==> src/rtl/spi_pkg.sv <==
// Shared types and constants for the byte-wide SPI master shift engine.
// Build option: SPI_LSB_FIRST_EN selects LSB-first bit order (see spi_master_core).
package spi_pkg;

    localparam int DATA_W_DEF = 8;
    localparam int DIV_W_DEF  = 6;

    // Bit positions inside mode: [1]=CPOL, [0]=CPHA
    localparam int CPOL_BIT = 1;
    localparam int CPHA_BIT = 0;

    typedef enum logic [1:0] {
        IDLE,
        SETUP,
        SHIFT,
        HOLD
    } spi_state_e;

endpackage

==> src/rtl/spi_master_core_if.sv <==
// Bundles the register-side controls and the SPI pins of spi_master_core.
// The master modport is the shift engine; the slave modport is its environment.
interface spi_master_core_if import spi_pkg::*; #(
    parameter int DATA_W = DATA_W_DEF,
    parameter int DIV_W  = DIV_W_DEF
);

    logic [DIV_W-1:0]  clk_div_i;
    logic [1:0]        mode_i;
    logic [DATA_W-1:0] data_i;
    logic              write_enable;
    logic              miso_i;
    logic              busy_o;
    logic [DATA_W-1:0] data_o;
    logic              sclk_o;
    logic              mosi_o;
    logic              cs_n_o;

    modport master (
        input  clk_div_i, mode_i, data_i, write_enable, miso_i,
        output busy_o, data_o, sclk_o, mosi_o, cs_n_o
    );

    modport slave (
        output clk_div_i, mode_i, data_i, write_enable, miso_i,
        input  busy_o, data_o, sclk_o, mosi_o, cs_n_o
    );

endinterface

==> src/rtl/spi_clk_tick.sv <==
// SCLK half-period timer: counts 0..div and pulses tick for one cycle at the
// terminal count, then wraps. Held at zero while clear is high.
module spi_clk_tick import spi_pkg::*; #(
    parameter int DIV_W = DIV_W_DEF
) (
    input  logic             clk,
    input  logic             rst,
    input  logic             clear,
    input  logic             enable,
    input  logic [DIV_W-1:0] div,
    output logic             tick
);

    logic [DIV_W-1:0] count;

    assign tick = enable && !clear && (count == div);

    // NOTE: clocked state is always assigned with <= so every flop samples pre-edge values.
    always_ff @(posedge clk) begin
        if (rst || clear) begin
            count <= '0;
        end else if (enable) begin
            count <= tick ? '0 : count + DIV_W'(1);
        end
    end

endmodule

==> src/rtl/spi_master_core.sv <==
// Byte-wide SPI master: IDLE -> SETUP -> SHIFT -> HOLD, modes 0-3, programmable SCLK.
// Define SPI_LSB_FIRST_EN for LSB-first tx/rx; the default build is MSB first.
module spi_master_core import spi_pkg::*; #(
    parameter int DATA_W = DATA_W_DEF,
    parameter int DIV_W  = DIV_W_DEF
) (
    input  logic              Pclk,
    input  logic              Preset,
    spi_master_core_if.master bus
);

    localparam int                EDGE_W    = $clog2(2 * DATA_W);
    localparam logic [EDGE_W-1:0] LAST_EDGE = EDGE_W'(2 * DATA_W - 1);

    spi_state_e        state, state_next;
    logic [DIV_W-1:0]  div_q;
    logic              cpha_q;
    logic [DATA_W-1:0] tx_sr, rx_sr;
    logic [DATA_W-1:0] tx_shifted, rx_shifted, rx_next;
    logic [EDGE_W-1:0] edge_cnt;
    logic              sclk_q, busy_q, cs_n_q;
    logic [DATA_W-1:0] data_q;
    logic              tick, start, edge_tick, last_edge, leading, sample, drive;

    spi_clk_tick #(.DIV_W(DIV_W)) u_tick (
        .clk    (Pclk),
        .rst    (Preset),
        .clear  (state == IDLE),
        .enable (state != IDLE),
        .div    (div_q),
        .tick   (tick)
    );

    // The wire always carries the head of tx_sr; only the head position depends on bit order.
`ifdef SPI_LSB_FIRST_EN
    assign bus.mosi_o = tx_sr[0];
    assign tx_shifted = {1'b0, tx_sr[DATA_W-1:1]};
    assign rx_shifted = {bus.miso_i, rx_sr[DATA_W-1:1]};
`else
    assign bus.mosi_o = tx_sr[DATA_W-1];
    assign tx_shifted = {tx_sr[DATA_W-2:0], 1'b0};
    assign rx_shifted = {rx_sr[DATA_W-2:0], bus.miso_i};
`endif

    assign last_edge = (edge_cnt == LAST_EDGE);
    assign leading   = ~edge_cnt[0];
    assign sample    = edge_tick && (leading ^ cpha_q);
    assign drive     = edge_tick && (cpha_q ? (leading && (edge_cnt != '0))
                                            : (!leading && !last_edge));
    assign rx_next   = sample ? rx_shifted : rx_sr;

    always_ff @(posedge Pclk) begin
        if (Preset) state <= IDLE;
        else        state <= state_next;
    end

    // NOTE: every always_comb output gets a default first, so no path can infer a latch.
    always_comb begin
        state_next = state;
        start      = 1'b0;
        edge_tick  = 1'b0;
        unique case (state)
            IDLE: begin
                if (bus.write_enable) begin
                    start      = 1'b1;
                    state_next = SETUP;
                end
            end
            SETUP: begin
                edge_tick = tick;
                if (tick) state_next = SHIFT;
            end
            SHIFT: begin
                edge_tick = tick;
                if (tick && last_edge) state_next = HOLD;
            end
            HOLD: begin
                if (tick) state_next = IDLE;
            end
            default: state_next = IDLE;
        endcase
    end

    always_ff @(posedge Pclk) begin
        if (Preset) begin
            div_q    <= '0;
            cpha_q   <= 1'b0;
            tx_sr    <= '0;
            rx_sr    <= '0;
            edge_cnt <= '0;
            sclk_q   <= 1'b0;
            busy_q   <= 1'b0;
            cs_n_q   <= 1'b1;
            data_q   <= '0;
        end else begin
            busy_q <= (state_next != IDLE);
            cs_n_q <= (state_next == IDLE);
            if (state == IDLE) begin
                sclk_q   <= bus.mode_i[CPOL_BIT];
                edge_cnt <= '0;
                if (start) begin
                    div_q  <= bus.clk_div_i;
                    cpha_q <= bus.mode_i[CPHA_BIT];
                    tx_sr  <= bus.data_i;
                    rx_sr  <= '0;
                end
            end else if (edge_tick) begin
                sclk_q   <= ~sclk_q;
                edge_cnt <= edge_cnt + EDGE_W'(1);
                rx_sr    <= rx_next;
                if (drive)     tx_sr  <= tx_shifted;
                if (last_edge) data_q <= rx_next;
            end
        end
    end

    assign bus.sclk_o = sclk_q;
    assign bus.busy_o = busy_q;
    assign bus.cs_n_o = cs_n_q;
    assign bus.data_o = data_q;

endmodule

==> src/flat_wrapper.sv <==
// flat-port wrapper written by rule: the top's interface ports become plain ports
module spi_master_core_flat import spi_pkg::*;
#(
    parameter int DATA_W = DATA_W_DEF,
    parameter int DIV_W  = DIV_W_DEF
)
  (Pclk, Preset, bus_clk_div_i, bus_mode_i, bus_data_i, bus_write_enable, bus_miso_i, bus_busy_o, bus_data_o, bus_sclk_o, bus_mosi_o, bus_cs_n_o);
  spi_master_core_if #(.DATA_W(DATA_W), .DIV_W(DIV_W)) bus_i ();
  input  logic Pclk;
  input  logic Preset;
  input wire logic [$bits(bus_i.clk_div_i)-1:0] bus_clk_div_i;
  input wire logic [$bits(bus_i.mode_i)-1:0] bus_mode_i;
  input wire logic [$bits(bus_i.data_i)-1:0] bus_data_i;
  input wire logic [$bits(bus_i.write_enable)-1:0] bus_write_enable;
  input wire logic [$bits(bus_i.miso_i)-1:0] bus_miso_i;
  output wire logic [$bits(bus_i.busy_o)-1:0] bus_busy_o;
  output wire logic [$bits(bus_i.data_o)-1:0] bus_data_o;
  output wire logic [$bits(bus_i.sclk_o)-1:0] bus_sclk_o;
  output wire logic [$bits(bus_i.mosi_o)-1:0] bus_mosi_o;
  output wire logic [$bits(bus_i.cs_n_o)-1:0] bus_cs_n_o;
  assign bus_i.clk_div_i = bus_clk_div_i;
  assign bus_i.mode_i = bus_mode_i;
  assign bus_i.data_i = bus_data_i;
  assign bus_i.write_enable = bus_write_enable;
  assign bus_i.miso_i = bus_miso_i;
  assign bus_busy_o = bus_i.busy_o;
  assign bus_data_o = bus_i.data_o;
  assign bus_sclk_o = bus_i.sclk_o;
  assign bus_mosi_o = bus_i.mosi_o;
  assign bus_cs_n_o = bus_i.cs_n_o;
  spi_master_core #(.DATA_W(DATA_W), .DIV_W(DIV_W)) u_core (.Pclk(Pclk), .Preset(Preset), .bus(bus_i));
endmodule
==> config.mk <==
export PLATFORM = asap7
export DESIGN_NAME = spi_master_core_flat
export DESIGN_NICKNAME = d
export VERILOG_FILES = /design/src/rtl/spi_pkg.sv /design/src/rtl/spi_master_core_if.sv /design/src/rtl/spi_clk_tick.sv /design/src/rtl/spi_master_core.sv /design/src/flat_wrapper.sv
export SDC_FILE = /design/constraint.sdc
export NUM_CORES = 1
export LEC_CHECK = 0
export BUFFER_PORTS_ARGS = -buffer_cell BUFx4_ASAP7_75t_R
export CAP_MARGIN = 20
export CELL_PAD_IN_SITES_DETAIL_PLACEMENT = 1
export CELL_PAD_IN_SITES_GLOBAL_PLACEMENT = 2
export CORE_ASPECT_RATIO = 1.5
export CORE_MARGIN = 1.2
export CORE_UTILIZATION = 43
export CORNER = TC
export CTS_BUF_LIST = BUFx8_ASAP7_75t_R
export DETAILED_ROUTE_END_ITERATION = 6
export PLACE_DENSITY = 0.95
export SYNTH_ARGS = -nofsm -noshare
export SYNTH_HDL_FRONTEND = slang
export SYNTH_HIERARCHICAL = 1
export SYNTH_MINIMUM_KEEP_SIZE = 0
export SYNTH_SLANG_ARGS = --single-unit
export TNS_END_PERCENT = 100
==> constraint.sdc <==
# times in ps, capacitances in fF
create_clock -name Pclk -period 1000 [get_ports Pclk]
set_input_delay 200 -clock Pclk [delete_from_list [all_inputs] [get_ports Pclk]]
set_output_delay 200 -clock Pclk [all_outputs]
set_load 5 [all_outputs]
# After elaboration in Yosys (flattened, before gate mapping)
# Cells that the tools add are included.
# totals
inputBits	20
out_inout_bits	12
reg_bits	46
elab_cells	66
# classes
muxes	20
eq_ne	6
add_sub_neg	2
bitwise_logic	4
reduce_logical	23
# ops
operator	n
$mux W8	8
$mux W2	4
$pmux W2 S4	1
$reduce_bool A2 Y1	4
$logic_and A1 B1 Y1	7
$add A6 B1 Y6 const B	1
$eq A6 B6 Y1	1
$mux W1	6
$mux W6	1
$reduce_and A3 Y1	2
$add A4 B1 Y4 const B	1
$eq A2 B2 Y1 const B	2
$eq A4 B4 Y1 const B	1
$logic_not A2 Y1	2
$reduce_and A2 Y1	2
$reduce_bool A4 Y1	1
$reduce_or A2 Y1	2
$not A1 Y1	3
$eq A2 B1 Y1 const B	1
$logic_not A1 Y1	2
$ne A2 B1 Y1 const B	1
$logic_or A1 B1 Y1	1
$xor A1 B1 Y1	1

# Depth between registers and ports, before layout
# logic_depth
depth_word	9
ltp_mapped	13
ltp_nobuf	9

# Cells and area by module
# The synthesis kept the hierarchy.
# by_module_without_submodules
mod	instances	area_per_inst_um2	cells_per_inst	seq_area_each_um2
spi_master_core	1	29.947	234	11.664
spi_clk_tick	1	5.059	33	1.750

# Least setup slack after synthesis
# Ideal clock, no wire load.
# synth_path
path_type	flip-flop to flip-flop
startpoint	register u_core.state[1]
endpoint	register u_core.data_q[1], in the netlist u_core/bus.data_o[1]
path_stages_with_launch	14
synth_period_minus_slack_ps	460.1
t_required_ps	979.6
arrival_time_ps	439.6
path_buffers	4
setup_slack_ps	539.9
setup_time_ps	20.4
cell_sequence	DFFHQNx1 > BUFx6f > NAND2x2 > INVx1 > BUFx2 > OR5x1 > OR4x2 > INVx2 > INVx1 > BUFx2 > OR4x1 > BUFx3 > AOI21x1 > AO32x1
# synth_between
elab_chain_len	7
elab_cells_between_ends	13
classes_between	eq/ne: 2; mux: 2; bitwise: 1; reduce/logical: 8
# synth_rtl
item	line	text
start, declared	spi_master_core.sv:15	spi_state_e state, state_next;
start signal, assigned	spi_master_core.sv:54	else state <= state_next;
$logic_not A2 Y1	spi_master_core.sv:28	.clear (state == IDLE),
$logic_not A1 Y1	spi_clk_tick.sv:16	assign tick = enable && !clear && (count == div);
$logic_and A1 B1 Y1 * (2 in series)	spi_clk_tick.sv:16	
net u_core.tick	spi_master_core.sv:23	logic tick, start, edge_tick, last_edge, leading, sample, drive;
$mux W1 *	spi_master_core.sv:62	unique case (state)
$logic_and A1 B1 Y1	spi_master_core.sv:47	assign sample = edge_tick && (leading ^ cpha_q);
$mux W8	spi_master_core.sv:50	assign rx_next = sample ? rx_shifted : rx_sr;
end signal, assigned	spi_master_core.sv:112	if (last_edge) data_q <= rx_next;
end, declared	spi_master_core.sv:22	logic [DATA_W-1:0] data_q;
# The timed path passes the listed nets; every way through them passes the cells marked *.
# A chain may end at the register's enable or synchronous reset.

# Worst setup path after layout
# layout_path
startpoint	register u_core.state[1]
endpoint	register u_core.rx_sr[7]
# layout_between
elab_chain_len	9
elab_cells_between_ends	17
classes_between	eq/ne: 3; mux: 5; reduce/logical: 9
# layout_rtl
item	line	text
$logic_not A2 Y1	spi_master_core.sv:28	
$logic_not A1 Y1	spi_clk_tick.sv:16	
$logic_and A1 B1 Y1 * (2 in series)	spi_clk_tick.sv:16	
net u_core.tick	spi_master_core.sv:23	
$mux W1 *	spi_master_core.sv:62	
$logic_and A1 B1 Y1	spi_master_core.sv:47	
$mux W8	spi_master_core.sv:50	
$mux W8	spi_master_core.sv:107	end else if (edge_tick) begin
$mux W8	spi_master_core.sv:98	if (state == IDLE) begin
end signal, assigned	spi_master_core.sv:110	rx_sr <= rx_next;
end, declared	spi_master_core.sv:18	logic [DATA_W-1:0] tx_sr, rx_sr;
# The timed path passes the listed nets; every way through them passes the cells marked *. The select of a mux whose other input is x is not followed.

==> flow_summary.json <==
{
  "hold_buffers": 0,
  "fin_nets": 307,
  "skew_ps": 2.37,
  "pwr-share-clk_pct": 33.4,
  "seq_area_frac_synth_pct": 38.3,
  "status": "finished, final reports clean",
  "power_uw": 115,
  "hold_class": "register to register",
  "grt_pass1_vias": 2437,
  "seq_area_um2": 13.4,
  "comb_power_share_pct": 15.7,
  "reg2regPathDepth": 9,
  "utilization_pct": 50.9,
  "wl_m3_um": 347,
  "tns_ps": 0,
  "clk_latency_ps": 49,
  "final_layout_size_suffix_gt1_share_pct": 33.0,
  "cts_setup_buffers": 0,
  "wl_per_cell_um": 1.80,
  "synthCells": 267,
  "critPathCaptureType": "register",
  "num_io_pins": 32,
  "viasPerCell": 6.51,
  "grt_max_degree": 26,
  "start_util_pct": 44.5,
  "criticalPathCategory": "register to register",
  "place.gp.congestion": 0.531,
  "finalCriticalPeriod_ps": 576,
  "seqPwrFrac_pct": 51.0,
  "critPathLaunchType": "register",
  "clk_transition_reported_paths_ps": 19,
  "antenna_cells": 0,
  "cts_buffers": 5,
  "cts_root_buffer": "BUFx8",
  "htreeDepth": 2,
  "instances_no_fill": 368,
  "firstDrtPassIters": 3,
  "cts_buffer_depth": 2,
  "required_ps": 1038,
  "post-route-period-util_pct": 57.6,
  "syn_avg_cell_area_um2": 0.131,
  "cap_violations": 0,
  "p_sw_uw": 30.0,
  "drc": 0,
  "wirelength_um": 664,
  "fillCellCount": 533,
  "arrival_ps": 614,
  "final_common_cell": "DFFHQNx1",
  "relSlewSlack_pct": 52.9,
  "cts_tree": "done",
  "most-common-layout-cells": "DFFHQNx1 (46), INVx1 (37), BUFx4 (31), OA211x2 (16)",
  "grt_pass1_wl_um": 1120,
  "setup_viol": 0,
  "power_density_nw_per_um2": 2870,
  "grt_overflow": 0,
  "dp_hpwl_um": 478,
  "slew_viol_final": 0,
  "wl_m4_um": 32,
  "coreArea_um2": 78.7,
  "ant_nets": 0,
  "finalHoldViolCount": 0,
  "synthDistinctLibCells": 35,
  "tightest_slew_ps": 151,
  "cts_sinks": 46,
  "die-area_um2": 131,
  "leakage_uw": 0.0346,
  "rows": 40,
  "area_growth_pct": 14.4,
  "rsz0062_at_grt": "no",
  "port_buffers": 31,
  "fp.dieW_um": 9.77,
  "yosysWarnings": 34,
  "drt-initial-drc-count": 63,
  "vias": 2396,
  "max_freq_mhz": 1740,
  "syn_area_um2": 35.0,
  "wl_m2_um": 249,
  "synth_fp_nets": 287,
  "crit_fanout": 17,
  "ys_ff_latch": 46,
  "dp_cells": 360,
  "power.share.switching_pct": 26.1,
  "p_int_uw": 84.8,
  "cts_resized": 0,
  "ir_worst_vdd_v": 0.000857,
  "min_delay_path_depth": 1,
  "grt_usage_pct": 6.47,
  "multi_input_area_um2": 18.3,
  "die_h_um": 13.5
}
[cell families (layout without fill, tap and decap cells)]
group / count (synthesis) / count (layout) / share of synthesized area [%]
flip-flops: 46 / 46 / 38.3
XOR/XNOR: 12 / 12 / 5.66
adder cells (fa/ha/maj): 1 / 1 / 0.375
AO/OA/AOI/OAI: 69 / 69 / 23.0
buffers and inverters: 56 / 77 / 9.29
AND/OR/NAND/NOR: 83 / 83 / 23.3
[registers in the layout (all words and copies together) (netlist names), 2 cells and up]
| name | count |
|---|---|
| u_core/rx_sr | 8 |
| u_core/tx_sr | 8 |
| u_core/div_q | 6 |
| u_core/edge_cnt | 4 |
| u_core/bus.data_o | 8 |
| u_core/state | 2 |
| u_core/u_tick/count | 6 |
[worst max-delay path, stage by stage, from the launching register on]
cell and delay, ps:
DFFHQNx1 104, NAND2x2 58, INVx1 58, OR5x1 55
OR4x2 59, INVx2 25, INVx1 51, OR3x1 86
OR3x1 48, NAND2x2 14
[power groups by stage]
stage,Combinational (µW),Clock (µW),Sequential [µW]
finish,18.0,38.3,58.5
global placement,17.9,0,60.4
floorplan,15.3,0,59.8
CTS,18.0,38.8,58.6
global route,18.9,40.3,58.6
detailed placement,18.0,0,60.5
[area by class of cell]
type | count | area share (%)
Inverter | 38 | 4.19
Tap cell | 80 | 5.82
Clock buffer | 5 | 2.18
Clock inverter | 3 | 0.619
Timing Repair Buffer | 31 | 7.90
Sequential cell | 46 | 33.5
Multi-Input combinational cell | 165 | 45.8
[metal layers]
layer  share of wire [%]  track usage (%)  up-vias
M7                     0                0        -
M6                     0                0        0
M5                   5.1             3.02        0
M4                   4.8             2.00       37
M3                    52             13.7       99
M2                    38             12.8     1296
M1                     -                -      964
[per-stage QoR]
| stage | setup slack, ps | hold WS, ps | area (µm²) |
|---|---|---|---|
| 3_3_place_gp | 435 | 58.8 | 38.9 |
| 5_1_grt | 402 | 62.5 | 40.1 |
| 4_1_cts | 427 | 59.3 | 40.1 |
| 3_5_place_dp | 425 | 58.0 | 38.9 |
| 6_report | 424 | 58.4 | 40.1 |
| 2_1_floorplan | 540 | 56.4 | 35.0 |
[cell usage after synthesis (all sizes together)]
cell,n,share of area (%)
DFFHQN,46,38
INV,38,4.8
AND3,18,4.6
BUF,18,4.5
OA211,16,5.3
AO21,15,3.7
NAND2,15,4.4
AOI21,11,3.7
OR2,11,2.8
OR3,11,2.7
AO221,9,3.7
OR4,9,2.7
XNOR2,8,3.8
AO32,7,2.3
NOR2,7,1.7
AND4,5,1.6
OAI21,5,1.7
XOR2,4,1.8
AND2,3,0.75
OA21,3,0.87
AOI211,2,1.0
NOR3,2,1.3
OR5,2,0.67
AO31,1,0.67
MAJ,1,0.37
[final timing paths]
path,slack [ps],startpoint,end
worst min register to register,58,u_core/bus.data_o[0]$_SDFFE_PP0P_,u_core/bus.data_o[0]$_SDFFE_PP0P_
worst max-delay path,424,u_core/state[1]$_SDFF_PP0_,u_core/rx_sr[7]$_SDFFE_PP0P_
worst min-delay path,58,u_core/bus.data_o[0]$_SDFFE_PP0P_,u_core/bus.data_o[0]$_SDFFE_PP0P_
worst max register to register,424,u_core/state[1]$_SDFF_PP0_,u_core/rx_sr[7]$_SDFFE_PP0P_
Note: power is estimated with default switching activity, not from simulation.
